[src/rtl/rvx_bus_arbiter.sv]
// rvx_bus_arbiter: shares one memory port between the instruction bus
// (read-only) and the data bus (read/write). Each port gets one capture
// slot. Grants are round-robin and only one memory transaction is
// outstanding at a time. Responses are routed back to the owning port
// combinationally.
module rvx_bus_arbiter #(
  parameter logic DBUS_FIRST = 1'b1
) (
  input  logic        clock,
  input  logic        reset,
  input  logic [31:0] ibus_address,
  input  logic        ibus_rrequest,
  output logic [31:0] ibus_rdata,
  output logic        ibus_rresponse,
  input  logic [31:0] dbus_address,
  input  logic        dbus_rrequest,
  input  logic        dbus_wrequest,
  input  logic [31:0] dbus_wdata,
  input  logic [3:0]  dbus_wstrobe,
  output logic [31:0] dbus_rdata,
  output logic        dbus_rresponse,
  output logic        dbus_wresponse,
  output logic [31:0] mem_address,
  output logic        mem_rrequest,
  output logic        mem_wrequest,
  output logic [31:0] mem_wdata,
  output logic [3:0]  mem_wstrobe,
  input  logic [31:0] mem_rdata,
  input  logic        mem_rresponse,
  input  logic        mem_wresponse
);

  localparam logic [1:0] IDLE   = 2'd0;
  localparam logic [1:0] BUSY_I = 2'd1;
  localparam logic [1:0] BUSY_D = 2'd2;

  logic [1:0]  state;
  logic [1:0]  state_next;
  logic        busy;
  logic        busy_write;   // type of the transaction currently on the memory port
  logic        last_grant;   // 1: dbus was granted last, 0: ibus

  // per-port capture slots
  logic        ibus_pending;
  logic [31:0] ibus_slot_address;
  logic        dbus_pending;
  logic        dbus_slot_write;
  logic [31:0] dbus_slot_address;
  logic [31:0] dbus_slot_wdata;
  logic [3:0]  dbus_slot_wstrobe;

  logic        ibus_new;
  logic        dbus_new;
  logic        owner_done;
  logic        free;
  logic        ibus_candidate;
  logic        dbus_candidate;
  logic        grant_i;
  logic        grant_d;

  // slot contents if pending, otherwise the request presented this cycle
  logic [31:0] ibus_src_address;
  logic        dbus_src_write;
  logic [31:0] dbus_src_address;
  logic [31:0] dbus_src_wdata;
  logic [3:0]  dbus_src_wstrobe;

  // response routing and memory-side request levels
  always_comb begin
    busy           = (state == BUSY_I) || (state == BUSY_D);
    ibus_rdata     = mem_rdata;
    dbus_rdata     = mem_rdata;
    ibus_rresponse = (state == BUSY_I) & mem_rresponse;
    dbus_rresponse = (state == BUSY_D) & ~busy_write & mem_rresponse;
    dbus_wresponse = (state == BUSY_D) & busy_write & mem_wresponse;
    mem_rrequest   = busy & ~busy_write & ~mem_rresponse;
    mem_wrequest   = busy & busy_write & ~mem_wresponse;
  end

  // capture qualification and round-robin arbitration
  always_comb begin
    owner_done     = ibus_rresponse | dbus_rresponse | dbus_wresponse;
    ibus_new       = ibus_rrequest &
                     (~(ibus_pending | (state == BUSY_I)) | ibus_rresponse);
    dbus_new       = (dbus_rrequest | dbus_wrequest) &
                     (~(dbus_pending | (state == BUSY_D)) | dbus_rresponse | dbus_wresponse);
    free           = ~busy | owner_done;
    ibus_candidate = ibus_pending | ibus_new;
    dbus_candidate = dbus_pending | dbus_new;
    grant_d        = free & dbus_candidate & (~ibus_candidate | ~last_grant);
    grant_i        = free & ibus_candidate & ~grant_d;

    ibus_src_address = ibus_pending ? ibus_slot_address : ibus_address;
    dbus_src_write   = dbus_pending ? dbus_slot_write   : dbus_wrequest;
    dbus_src_address = dbus_pending ? dbus_slot_address : dbus_address;
    dbus_src_wdata   = dbus_pending ? dbus_slot_wdata   : dbus_wdata;
    dbus_src_wstrobe = dbus_pending ? dbus_slot_wstrobe : dbus_wstrobe;

    state_next = state;
    if (free) begin
      if (grant_i)      state_next = BUSY_I;
      else if (grant_d) state_next = BUSY_D;
      else              state_next = IDLE;
    end
  end

  // FSM, grant history and issued memory transaction registers
  always_ff @(posedge clock or posedge reset) begin
    if (reset) begin
      state       <= IDLE;
      busy_write  <= 1'b0;
      last_grant  <= ~DBUS_FIRST;
      mem_address <= '0;
      mem_wdata   <= '0;
      mem_wstrobe <= '0;
    end else begin
      state <= state_next;
      if (grant_i) begin
        last_grant  <= 1'b0;
        busy_write  <= 1'b0;
        mem_address <= ibus_src_address;
      end else if (grant_d) begin
        last_grant  <= 1'b1;
        busy_write  <= dbus_src_write;
        mem_address <= dbus_src_address;
        mem_wdata   <= dbus_src_wdata;
        mem_wstrobe <= dbus_src_wstrobe;
      end
    end
  end

  // per-port capture slots; a slot drains when its contents are granted
  always_ff @(posedge clock or posedge reset) begin
    if (reset) begin
      ibus_pending      <= 1'b0;
      ibus_slot_address <= '0;
      dbus_pending      <= 1'b0;
      dbus_slot_write   <= 1'b0;
      dbus_slot_address <= '0;
      dbus_slot_wdata   <= '0;
      dbus_slot_wstrobe <= '0;
    end else begin
      if (grant_i) begin
        ibus_pending <= 1'b0;
      end else if (ibus_new) begin
        ibus_pending      <= 1'b1;
        ibus_slot_address <= ibus_address;
      end
      // a simultaneous load+store request is kept as the store only
      if (grant_d) begin
        dbus_pending <= 1'b0;
      end else if (dbus_new) begin
        dbus_pending      <= 1'b1;
        dbus_slot_write   <= dbus_wrequest;
        dbus_slot_address <= dbus_address;
        dbus_slot_wdata   <= dbus_wdata;
        dbus_slot_wstrobe <= dbus_wstrobe;
      end
    end
  end

endmodule

[config.mk]
export PLATFORM = ihp-sg13g2
export DESIGN_NAME = rvx_bus_arbiter
export DESIGN_NICKNAME = d
export VERILOG_FILES = /design/src/rtl/rvx_bus_arbiter.sv
export SDC_FILE = /design/constraint.sdc
export NUM_CORES = 1
export LEC_CHECK = 0
export CAP_MARGIN = 30
export CELL_PAD_IN_SITES_DETAIL_PLACEMENT = 0
export CELL_PAD_IN_SITES_GLOBAL_PLACEMENT = 1
export CORE_UTILIZATION = 40
export DETAILED_ROUTE_END_ITERATION = 8
export DONT_BUFFER_PORTS = 1
export PLACE_DENSITY_LB_ADDON = 0.1
export SLEW_MARGIN = 25
export SYNTH_ARGS = -nofsm -noshare
export SYNTH_HDL_FRONTEND = slang
export SYNTH_SLANG_ARGS = --single-unit
[constraint.sdc]
create_clock -name clock -period 10.9 [get_ports clock]
set_clock_uncertainty 0.15 [all_clocks]
set_input_delay 0.545 -clock clock [delete_from_list [all_inputs] [get_ports clock]]
set_output_delay 0.545 -clock clock [all_outputs]
set_load 0.05 [all_outputs]
* Word level (Yosys, flattened, before mapping)
Index checks and enable logic that the tools add are counted.
** Storage, ports and cells
- Input bits :: 139
- Output and inout bits :: 137
- Bits in registers :: 175
** Cells by class
- Reductions and logical operators :: 7
- Bitwise operators :: 37
- Mux-type cells :: 17
- Equal/unequal tests :: 2
** Operator list (count)
- $mux W32 :: 5
- $and A1 B1 Y1 :: 15
- $or A1 B1 Y1 :: 12
- $not A1 Y1 :: 10
- $mux W1 :: 9
- $reduce_and A2 Y1 :: 3
- $reduce_bool A2 Y1 :: 3
- $mux W2 :: 2
- $mux W4 :: 1
- $eq A2 B1 Y1 const B :: 1
- $eq A2 B2 Y1 const B :: 1
- $logic_or A1 B1 Y1 :: 1

* Depth between registers and ports, before layout
Gate-level depths: netlist of run 1.
- Depth in word-level cells :: 13
- Mapped depth :: 9
- Depth with buffers taken out :: 5

* Worst setup path before layout of run 1
OpenSTA, ideal clock, no wires.
- Kind :: input -> output
- From :: input port mem_rresponse
- To :: output port dbus_rresponse
- Stages on the path :: 2
- Arrival time :: 1.098 ns
- Slack :: 9.107 ns
- Cell sequence :: inv_1 nor3_1
** On the way
- Longest elaborated chain between the ends :: 1
** Ends and longest elaborated chain
- from (decl) :: line 29 : input logic mem_rresponse,
- $and A1 B1 Y1 :: line 74 : dbus_rresponse = (state == BUSY_D) & ~busy_write & mem_rresponse;
- to (decl) :: line 21 : output logic dbus_rresponse,
No other way between the ends.

* Worst setup path after layout of run 1
- From :: register state[1]
- To :: register ibus_slot_address[20]
** On the way
- Longest elaborated chain between the ends :: 13
- Elaborated cells between the ends (all ways) :: 32
- Those cells by class :: eq/ne: 2; bitwise: 28; reduce/logical: 2
** Ends and longest elaborated chain
- from (decl) :: line 37 : logic [1:0] state;
- from (signal assigned) :: line 117 : state <= state_next;
- $eq A2 B2 Y1 or $eq A2 B1 Y1 (tied branches)
- $and A1 B1 Y1, or another cell as far along (2 in a row) :: line 74
- $or A1 B1 Y1 (on tied branches) :: line 86, 84
- $or A1 B1 Y1 or $and A1 B1 Y1 (tied branches) :: line 86, 83
- $and A1 B1 Y1 or $or A1 B1 Y1 (tied branches) :: line 85, 88
- $or A1 B1 Y1 or $not A1 Y1 (tied branches) :: line 89, 90
- $and A1 B1 Y1 or $or A1 B1 Y1 (tied branches) :: line 90 : grant_d = free & dbus_candidate & (~ibus_candidate | ~last_grant);
- $and A1 B1 Y1 :: line 90
- $not A1 Y1 (no line)
- $and A1 B1 Y1 :: line 91 : grant_i = free & ibus_candidate & ~grant_d;
- $not A1 Y1 (no line)
- $reduce_and A2 Y1 (no line) *
- to (signal assigned) :: line 147 : ibus_slot_address <= ibus_address;
- to (decl) :: line 45 : logic [31:0] ibus_slot_address;
Every way passes the cells marked *; elsewhere a longest branch is shown, timed or not.
A chain may end at the register's enable or synchronous reset.

==> impl_metrics.csv, run 1 <==
group,metric,value,unit
power_and_ir_drop,power_density,189,mW/mm²
power_and_ir_drop,leakage,1450,nW
detailed_routing,via_per_inst,6.68,
layout,antenna_cells,0,
timing,setup_viol,0,
clocking,path_clk_slew,30,ps
logic_synthesis,yosysSeqAreaShare,0.560,
critical_path,worstPathArrival,2330,ps
detailed_routing,dr_wl_metal3,14900,µm
timing,min_period,2230,ps
detailed_routing,ant_nets,0,
placement,dp_cells,717,
run,cap_violations,0,
logic_synthesis,synth-seq-cells,175,
critical_path,critPathMaxFanout,8,
critical_path,crit_type,"register to register",
clocking,clk_latency,370,ps
critical_path,endpoint_kind,"register",
layout,fin_util,0.435,
timing,slew_headroom,0.714,
critical_path,reg2reg_from,"state[1]",
logic_synthesis,netlist_area,0.0153,mm²
clocking,cts_hold_buffers,0,
timing,fin_ws,8670,ps
timing,tns,0,ps
logic_synthesis,yosysUniqueCellTypes,24,
logic_synthesis,yosysWarningCount,1,
critical_path,cp-start-kind,"register",
critical_path,cpPeakStageDelay,350,ps
placement,dp_slack,8440,ps
clocking,cts_num_sinks,175,
detailed_routing,vias,5220,
placement,portBuffers,0,
clocking,htreeDepth,5,
global_route,grt_max_degree,17,
global_route,grt_usage,0.0745,
layout,fillers,2167,
floorplan,die_h,231,µm
floorplan,die_area,0.0532,mm²
global_route,grt_pass1_wl,44900,µm
timing,worst_pin_slew,717,ps
floorplan,core,0.0377,mm²
timing,fmax,449,MHz
layout,drive_above_1_share,0.0896,
floorplan,initial_core_util,0.407,
detailed_routing,wl_per_cell,38.4,µm
global_route,globalRouteOverflowTotal,0,
detailed_routing,firstDrtPassIters,4,
clocking,cts_setup_buffers,0,
layout,syn_to_final_growth,6.86,%
logic_synthesis,yosysTopAreaCell,"dfrbpq_1",
outcome,status,"complete, but fails checks",
logic_synthesis,ys_top_cells_by_area,"dfrbpq_1 56%, mux2_1 19%, a21oi_1 4.4%, buf_1 3.8%, a22oi_1 2.3%",
global_route,grt_pass1_vias,5856,
floorplan,rows,51,
critical_path,crit_start,"state[1]",
layout,final_cells,781,
critical_path,path_buf_inv,3,
detailed_routing,drc,0,
detailed_routing,wl_metal2,14800,µm
clocking,post_cts_resized,0,
detailed_routing,route.metal4.wl,228,µm
logic_synthesis,synth_top_area_frac,0.560,
clocking,cts_tree,"built",
placement,dp_hpwl,23300,µm
critical_path,crit_slowest_cell,"o21ai_1",
clocking,cts_buffers,49,
layout,final_nets,907,
timing,hold_viol,0,
floorplan,die_w,231,µm
logic_synthesis,post_synth.cell_area_avg,20.7,µm²
floorplan,taps,0,
clocking,root_buffer,"buf_8",
critical_path,crit_chain,"nand2b_1 > nor3_1 > nor3_1 > o21ai_1 > buf_1 > buf_1 > buf_1 > mux2_1",
clocking,cts.path.max_buffers,3,
detailed_routing,totalWireLength,30000,µm
hold_path,hold_start,"ibus_address[27]",
timing,slew_viol_final,0,
power_and_ir_drop,vdd_ir_drop_max,1.51,mV
logic_synthesis,synthesis.nets,880,
timing,finalCritPeriodShare,0.205,
critical_path,crit_required,11000,ps
detailed_routing,drt_iter0_markers,186,
placement,routabilityCongestion,0.539,
timing,rsz0062_at_grt,"false",
floorplan,io-pin-count,276,
critical_path,cp_common_cell,"buf_1",
hold_path,hold_path_class,"input pin to register",
critical_path,crit_family,"buffers and inverters",
timing,drv_fanout,1,
logic_synthesis,syn_inst,741,
global_route,antenna_found_initial,0,
outcome,failed_checks,"max-fanout violations",
==> power breakdown <==
part	total (mW)	internal, mW	switching [mW]
Sequential	1.67	1.34	0.331
Combinational	0.770	0.398	0.372
Clock	0.656	0.440	0.216
==> cells in the mapped netlist <==
library cell	number
buf_2	9
mux2_2	10
nor3_1	4
inv_1	34
a21oi_1	75
nor2b_1	37
mux2_1	158
or2_2	2
o21ai_1	36
nor2_2	2
buf_8	12
or2_1	2
nor2_1	45
nor3_2	3
a22oi_1	32
nor2b_2	1
buf_4	10
a21oi_2	1
nand2_1	4
buf_16	2
nand2b_1	5
nor4_2	2
buf_1	80
dfrbpq_1	175
==> sequential cells by signal (all words and copies together), names as in the netlist <==
| signal | count |
|---|---|
| dbus_slot_wdata | 32 |
| mem_wstrobe | 4 |
| dbus_pending | 1 |
| mem_address | 32 |
| dbus_slot_address | 32 |
| mem_wdata | 32 |
| ibus_slot_address | 32 |
| last_grant | 1 |
| ibus_pending | 1 |
| busy_write | 1 |
| dbus_slot_wstrobe | 4 |
| state | 2 |
| dbus_slot_write | 1 |
==> area by class of cell <==
| class | instances | area, µm² | area share |
|---|---|---|---|
| repair buffers | 89 | 646 | 0.0395 |
| clock inverters | 15 | 81.6 | 0.00499 |
| flip-flops and latches | 175 | 8570 | 0.524 |
| clock buffers | 49 | 1500 | 0.0919 |
| multi-input cells | 419 | 5380 | 0.328 |
| inverters | 34 | 185 | 0.0113 |
==> layout by cell type (no fill, tap or decap), types with 4 or more instances in the layout <==
| cell type | instances |
|---|---|
| a21oi_1 | 75 |
| buf_1 | 89 |
| nand2b_1 | 5 |
| nor2b_1 | 37 |
| buf_16 | 16 |
| o21ai_1 | 36 |
| nand2_1 | 4 |
| a22oi_1 | 32 |
| dfrbpq_1 | 175 |
| nor2_1 | 45 |
| inv_1 | 49 |
| buf_8 | 33 |
| mux2_1 | 158 |
| nor3_1 | 4 |
| mux2_2 | 10 |
==> cells by family after synthesis <==
kind of cell,count (synthesis),share of synthesized area
simple gates,107,0.0614
buf+inv,147,0.0892
flops,175,0.560
mux,168,0.200
compound gates,144,0.0894
==> per-layer routing <==
metal | up-vias | track usage | part of all wire
Metal4 | 0 | 0.000650 | 0.0076
Metal2 | 2476 | 0.165 | 0.49
Metal5 | - | 0 | 0
Metal1 | 2694 | - | -
Metal3 | 50 | 0.135 | 0.50
==> worst paths after layout <==
path                                    endpoint  slack [ps]  depth (start not counted)
setup / recovery           ibus_slot_address[20]        8670                          8
hold / removal             ibus_slot_address[27]         150                          1
setup reg to reg           ibus_slot_address[20]        8670                          8
hold reg to reg             ibus_slot_address[6]         160                          1
max in group asynchronous    dbus_slot_wdata[27]        9130                          6
min in group asynchronous    dbus_slot_wdata[11]         300                          1
==> through the flow <==
stage	hold slack [ps]	total power [mW]	area [µm²]
final	149	3.10	16400
after global routing	99.3	3.26	16400
after CTS	118	3.13	16400
after detailed placement	160	2.46	14800
after global placement	158	2.45	14800
after floorplan	143	2.38	15300
Note: power is estimated with default switching activity, not from simulation.
==> run 2, diff against run 1 <==
==> constraint.sdc (replaced) <==
create_clock -name clock -period 1.8 [get_ports clock]
set_clock_uncertainty 0.15 [all_clocks]
set_input_delay 0.09 -clock clock [delete_from_list [all_inputs] [get_ports clock]]
set_output_delay 0.09 -clock clock [all_outputs]
set_load 0.05 [all_outputs]
==> impl_metrics.csv, run 2 (synthesis gave the netlist of run 1 again) <==
group,metric,value,unit
timing,slew_headroom,0.771,
floorplan,initial_core_util,0.407,
global_route,grt_max_degree,17,
power_and_ir_drop,vdd_ir_drop_max,14.2,mV
power_and_ir_drop,leakage,1350,nW
timing,rsz0062_at_grt,"false",
critical_path,critPathCapture,"dbus_slot_address[30]",
timing,worst_pin_slew,574,ps
critical_path,crit_type,"register to register",
outcome,failed_checks,"max-fanout violations",
detailed_routing,drc,0,
critical_path,crit_required,1900,ps
power_and_ir_drop,power_density,1050,mW/mm²
clocking,clk_latency,370,ps
global_route,grt_pass1_vias,6482,
run,cap_violations,0,
timing,whs,30.1,ps
global_route,grt_usage,0.0778,
timing,fin_ws,86.0,ps
detailed_routing,firstDrtPassIters,4,
timing,drv_fanout,1,
global_route,antenna_found_initial,0,
detailed_routing,totalWireLength,31400,µm
timing,min_period,1710,ps
hold_path,hold_path_class,"input pin to output pin",
critical_path,critPathMaxFanout,6,
floorplan,die_area,0.0532,mm²
layout,final_nets,1038,
detailed_routing,drt_iter0_markers,272,
detailed_routing,ant_nets,0,
clocking,cts.path.max_buffers,3,
critical_path,cpPeakStageDelay,380,ps
layout,fillers,2094,
timing,hold_viol,0,
timing,finalCritPeriodShare,0.952,
critical_path,crit_start,"busy_write",
layout,syn_to_final_growth,20.6,%
layout,final_common_cell,"dfrbpq_1",
layout,layout_common_cells,"175 x dfrbpq_1, 158 x mux2_1, 115 x dlygate4sd3_1, 83 x buf_1, 75 x a21oi_1",
clocking,root_buffer,"buf_8",
clocking,cts_buffers,49,
clocking,cts_num_sinks,175,
floorplan,io-pin-count,276,
power_and_ir_drop,finalPower,19.3,mW
outcome,status,"complete, but fails checks",
clocking,cts_tree,"built",
critical_path,reg2reg_from,"busy_write",
placement,dp_slack,87.3,ps
floorplan,taps,0,
detailed_routing,via_per_inst,6.37,
placement,dp_cells,731,
critical_path,crit_chain,"mux2_2 > nor2_2 > nor3_2 > nor3_2 > buf_2 > mux2_1 > dlygate4sd3_1",
clocking,path_clk_slew,30,ps
critical_path,cp-start-kind,"register",
floorplan,core,0.0377,mm²
timing,setup_viol,0,
detailed_routing,vias,5809,
layout,drive_above_1_share,0.104,
floorplan,die_w,231,µm
global_route,grt_pass1_wl,47700,µm
global_route,globalRouteOverflowTotal,0,
placement,routabilityCongestion,0.541,
timing,fmax,583,MHz
floorplan,die_h,231,µm
critical_path,worstPathArrival,1810,ps
floorplan,rows,51,
placement,portBuffers,0,
critical_path,r2r_setup_slack,90,ps
clocking,htreeDepth,5,
detailed_routing,wl_per_cell,34.4,µm
critical_path,crit_slowest_cell,"dlygate4sd3_1",
timing,slew_viol_final,0,
critical_path,reg2reg_depth,7,
placement,dp_hpwl,23600,µm
layout,final_cells,912,
critical_path,endpoint_kind,"register",
critical_path,cp_common_cell,"nor3_2",
critical_path,r2r_end,"dbus_slot_address[30]",
timing,tns,0,ps
layout,antenna_cells,0,
[run 2: changes by cell type in the layout (fill, tap and decap cells not counted), moves of 2 or more]
cell,change
buf_1,-6
buf_2,+17
buf_4,+3
dlygate4sd3_1,+115
buf_8,+2
[run 2: worst max-delay path: cells and delay by family, from the launching register on]
family / cells / cell delay (ps)
buf+inv: 2 / 520
mux: 2 / 390
simple gates: 3 / 310
flops: 1 / 230
[run 2: how the worst min path moves through the flow]
stage	from	to	slack (ps)	depth (start not counted)
global placement	mem_rdata[13]	dbus_rdata[13]	30	0
detailed placement	mem_rdata[13]	dbus_rdata[13]	30	0
floorplan	ibus_rrequest	ibus_pending	60	2
global route	mem_rdata[20]	ibus_rdata[20]	30	0
finish	mem_rdata[13]	dbus_rdata[13]	30	0
CTS	mem_rdata[13]	dbus_rdata[13]	30	0
[run 2: final cells by class]
cell class / instances / area, µm² / share of cell area
multi-input combinational: 419 / 5390 / 0.292
sequential: 175 / 8570 / 0.464
clock buffer: 49 / 1500 / 0.0815
timing repair buffer: 220 / 2730 / 0.148
inverter: 34 / 191 / 0.0103
clock inverter: 15 / 81.6 / 0.00442
[run 2: timing repair]
item	CTS	global route
setup buffers	0	2
hold endpoints to repair	202	0
hold buffers	115	0
gates resized for setup	0	4
endpoints found under the setup margin	0	23
[run 2: metrics by stage]
stage | util | instance area [µm²]
after global routing | 0.490 | 18500
after floorplan | - | 15300
final | 0.490 | 18500
after global placement | 0.397 | 15000
after detailed placement | 0.397 | 15000
after CTS | 0.489 | 18400
[run 2: routing by layer]
layer / GRT usage / part of all wire / wire [µm]
Metal5: 0 / 0 / 0
Metal3: 0.135 / 0.48 / 15000
Metal2: 0.179 / 0.51 / 16100
Metal4: 0.000488 / 0.0082 / 258
[run 2: power by group]
part           total, mW  internal [mW]  switching [mW]
logic               5.21           2.83            2.38
clock network       3.94           2.66            1.28
registers           10.2           8.14            2.04
==> run 3, diff against run 2 <==
--- a/config.mk
+++ b/config.mk
@@ -5,6 +5,7 @@
 export SDC_FILE = /design/constraint.sdc
 export NUM_CORES = 1
 export LEC_CHECK = 0
+export ABC_AREA = 1
 export CAP_MARGIN = 30
 export CELL_PAD_IN_SITES_DETAIL_PLACEMENT = 0
 export CELL_PAD_IN_SITES_GLOBAL_PLACEMENT = 1
==> impl_metrics.csv, run 3 <==
group,metric,value,unit
outcome,status,"complete, but fails checks",
outcome,failed_checks,"max-fanout violations",
critical_path,r2r_end,"dbus_slot_address[25]",
power_and_ir_drop,pwr-share-clk,0.203,
detailed_routing,vias,6851,
logic_synthesis,yosysUniqueCellTypes,22,
critical_path,crit_type,"register to register",
global_route,grt_max_degree,17,
global_route,grt_pass1_wl,49500,µm
floorplan,die_area,0.0553,mm²
logic_synthesis,synth_top_area_frac,0.535,
floorplan,die_w,235,µm
clocking,cts_tree,"built",
timing,worst_pin_slew,513,ps
timing,rsz0062_at_grt,"false",
timing,fin_ws,209,ps
run,cap_violations,0,
hold_path,hold_path_class,"input pin to output pin",
timing,drv_fanout,1,
detailed_routing,dr_wl_metal3,15700,µm
power_and_ir_drop,vdd_ir_drop_max,35.2,mV
logic_synthesis,yosysSeqAreaShare,0.535,
layout,final_nets,1361,
timing,setup_viol,0,
logic_synthesis,post_synth.cell_area_avg,15.2,µm²
layout,drive_above_1_share,0.0980,
logic_synthesis,synth.most_common_cell,"nand2_1",
logic_synthesis,ys_top_cells_by_area,"dfrbpq_1 53%, nand2_1 11%, o21ai_1 9.7%, mux2_1 4.1%, buf_1 3.8%",
detailed_routing,route.metal4.wl,275,µm
critical_path,crit_required,1890,ps
clocking,cts_buffers,49,
logic_synthesis,synth_common_cells,"246 x nand2_1, 175 x dfrbpq_1, 172 x o21ai_1, 110 x inv_1, 85 x buf_1",
hold_path,whs_path_depth,0,
global_route,grt_usage,0.0780,
layout,layout_common_cells,"246 x nand2_1, 175 x dfrbpq_1, 172 x o21ai_1, 124 x inv_1, 113 x buf_1",
logic_synthesis,synth_flop_cell,"dfrbpq_1",
critical_path,r2r_setup_slack,210,ps
logic_synthesis,synthesis.nets,1192,
power_and_ir_drop,p_int,13.3,mW
global_route,grt_pass1_vias,7428,
critical_path,worstPathArrival,1680,ps
placement,dp_cells,1061,
floorplan,io-pin-count,276,
power_and_ir_drop,pwr-share-comb,0.286,
logic_synthesis,syn_inst,1053,
critical_path,endpoint_kind,"register",
placement,portBuffers,0,
logic_synthesis,yosysTopAreaCell,"dfrbpq_1",
logic_synthesis,synth-seq-cells,175,
hold_path,holdPathEnd,"dbus_rdata[18]",
placement,dp_hpwl,24900,µm
critical_path,cpPeakStageDelay,220,ps
global_route,antenna_found_initial,0,
power_and_ir_drop,switching_share,0.313,
critical_path,reg2reg_depth,13,
detailed_routing,wl_metal2,16200,µm
hold_path,hold_start,"mem_rdata[18]",
timing,hold_viol,0,
detailed_routing,drc,0,
floorplan,initial_core_util,0.408,
clocking,clk_latency,370,ps
clocking,path_clk_slew,30,ps
clocking,htreeDepth,5,
timing,tns,0,ps
placement,dp_slack,59.5,ps
layout,antenna_cells,0,
layout,final_common_cell,"nand2_1",
placement,routabilityCongestion,0.526,
floorplan,core,0.0392,mm²
floorplan,die_h,235,µm
power_and_ir_drop,p_sw,6.07,mW
critical_path,critPathMaxFanout,8,
timing,slew_viol_final,0,
logic_synthesis,yosysWarningCount,1,
timing,min_period,1590,ps
layout,final_cells,1235,
floorplan,rows,52,
critical_path,crit_chain,"inv_4 > nor2_2 > nand2_2 > nand2_1 > a21oi_1 > inv_2 > nand2_2 > nand2b_1 > buf_8 > buf_2 > buf_1 > nand2_1 > o21ai_1",
global_route,globalRouteOverflowTotal,0,
clocking,root_buffer,"buf_8",
timing,slew_headroom,0.795,
power_and_ir_drop,seqPwrFrac,0.511,
floorplan,taps,0,
critical_path,cp-start-kind,"register",
critical_path,crit_slowest_cell,"dfrbpq_1",
logic_synthesis,netlist_area,0.0160,mm²
detailed_routing,via_per_inst,5.55,
detailed_routing,wl_per_cell,26.0,µm
clocking,cts_num_sinks,175,
power_and_ir_drop,leakage,1370,nW
clocking,cts.path.max_buffers,3,
detailed_routing,ant_nets,0,
power_and_ir_drop,power_density,999,mW/mm²
timing,finalCritPeriodShare,0.884,
detailed_routing,firstDrtPassIters,4,
detailed_routing,totalWireLength,32100,µm
timing,fmax,628,MHz
critical_path,reg2reg_from,"state[1]",
detailed_routing,drt_iter0_markers,227,
layout,syn_to_final_growth,21.2,%
[run 3: cell count changes after synthesis, moves of 4 or more]
cell     before  now
a21oi_1      75   34
a22oi_1      32    0
buf_1        80   85
buf_2         9   25
buf_8        12    7
inv_1        34  110
inv_2         0    4
mux2_1      158   36
mux2_2       10    0
nand2_1       4  246
nand2_2       0   37
nor2_1       45   36
nor2b_1      37   65
o21ai_1      36  172
[run 3: final cells by class]
class / count / area, µm²
repair buffers: 243 / 2930
inverters: 115 / 644
clock buffers: 49 / 1500
clock inverters: 15 / 81.6
flip-flops and latches: 175 / 8570
multi-input cells: 638 / 5690
fillers: 2302 / 19800
[run 3: per-layer routing]
metal,track usage,up-vias,part of all wire
Metal5,0,-,0
Metal3,0.141,41,0.49
Metal1,-,3736,-
Metal2,0.172,3074,0.50
Metal4,0.00126,0,0.0086
[run 3: worst max-delay path by stage]
stage,from,to,slack (ps),cells after the start
after detailed placement,state[1],ibus_slot_address[2],60,12
after CTS,state[1],ibus_slot_address[9],60,12
final,state[1],dbus_slot_address[25],210,13
after global placement,state[1],ibus_slot_address[25],130,12
after global routing,state[1],ibus_slot_address[8],30,12
after floorplan,state[1],mem_wdata[10],460,10
[run 3: power groups by stage]
stage | combinational, mW | clock, mW | sequential [mW]
5_1_grt | 6.30 | 4.20 | 10.1
6_report | 5.55 | 3.93 | 9.92
3_3_place_gp | 5.33 | 0 | 9.99
4_1_cts | 5.57 | 4.01 | 9.96
3_5_place_dp | 5.39 | 0 | 9.99
2_1_floorplan | 4.35 | 0 | 9.70
[run 3: worst max-delay path: cells and delay by family (launching register included)]
family / cells / cell delay [ps]
and+or+nand+nor: 6 / 450
AOI/OAI and AO/OA: 2 / 110
buffers and inverters: 5 / 530
DFF: 1 / 220
[run 3: what timing repair did]
item / 4_1_cts / 5_1_grt
setup buffers: 0 / 3
setup endpoints to repair: 0 / 63
endpoints found under the hold margin: 198 / 0
gates resized for setup: 0 / 2
hold buffers: 107 / 0
[run 3: metrics by stage]
step | area (µm²) | util | hold slack [ps] | total power, mW
floorplan | 16000 | - | 54.2 | 14.1
detailed placement | 16100 | 0.409 | 30.3 | 15.4
CTS | 19400 | 0.494 | 30.3 | 19.5
finish | 19400 | 0.495 | 30.1 | 19.4
global placement | 16100 | 0.409 | 30.3 | 15.3
global route | 19400 | 0.495 | 30.5 | 20.6
[run 3: kinds of logic (layout without fill, tap and decap cells)]
group | after synthesis | count (layout) | share of synthesized area
AOI/OAI and AO/OA | 208 | 208 | 0.118
and+or+nand+nor | 394 | 394 | 0.196
muxes | 36 | 36 | 0.0408
buffers and inverters | 240 | 422 | 0.110
DFF | 175 | 175 | 0.535
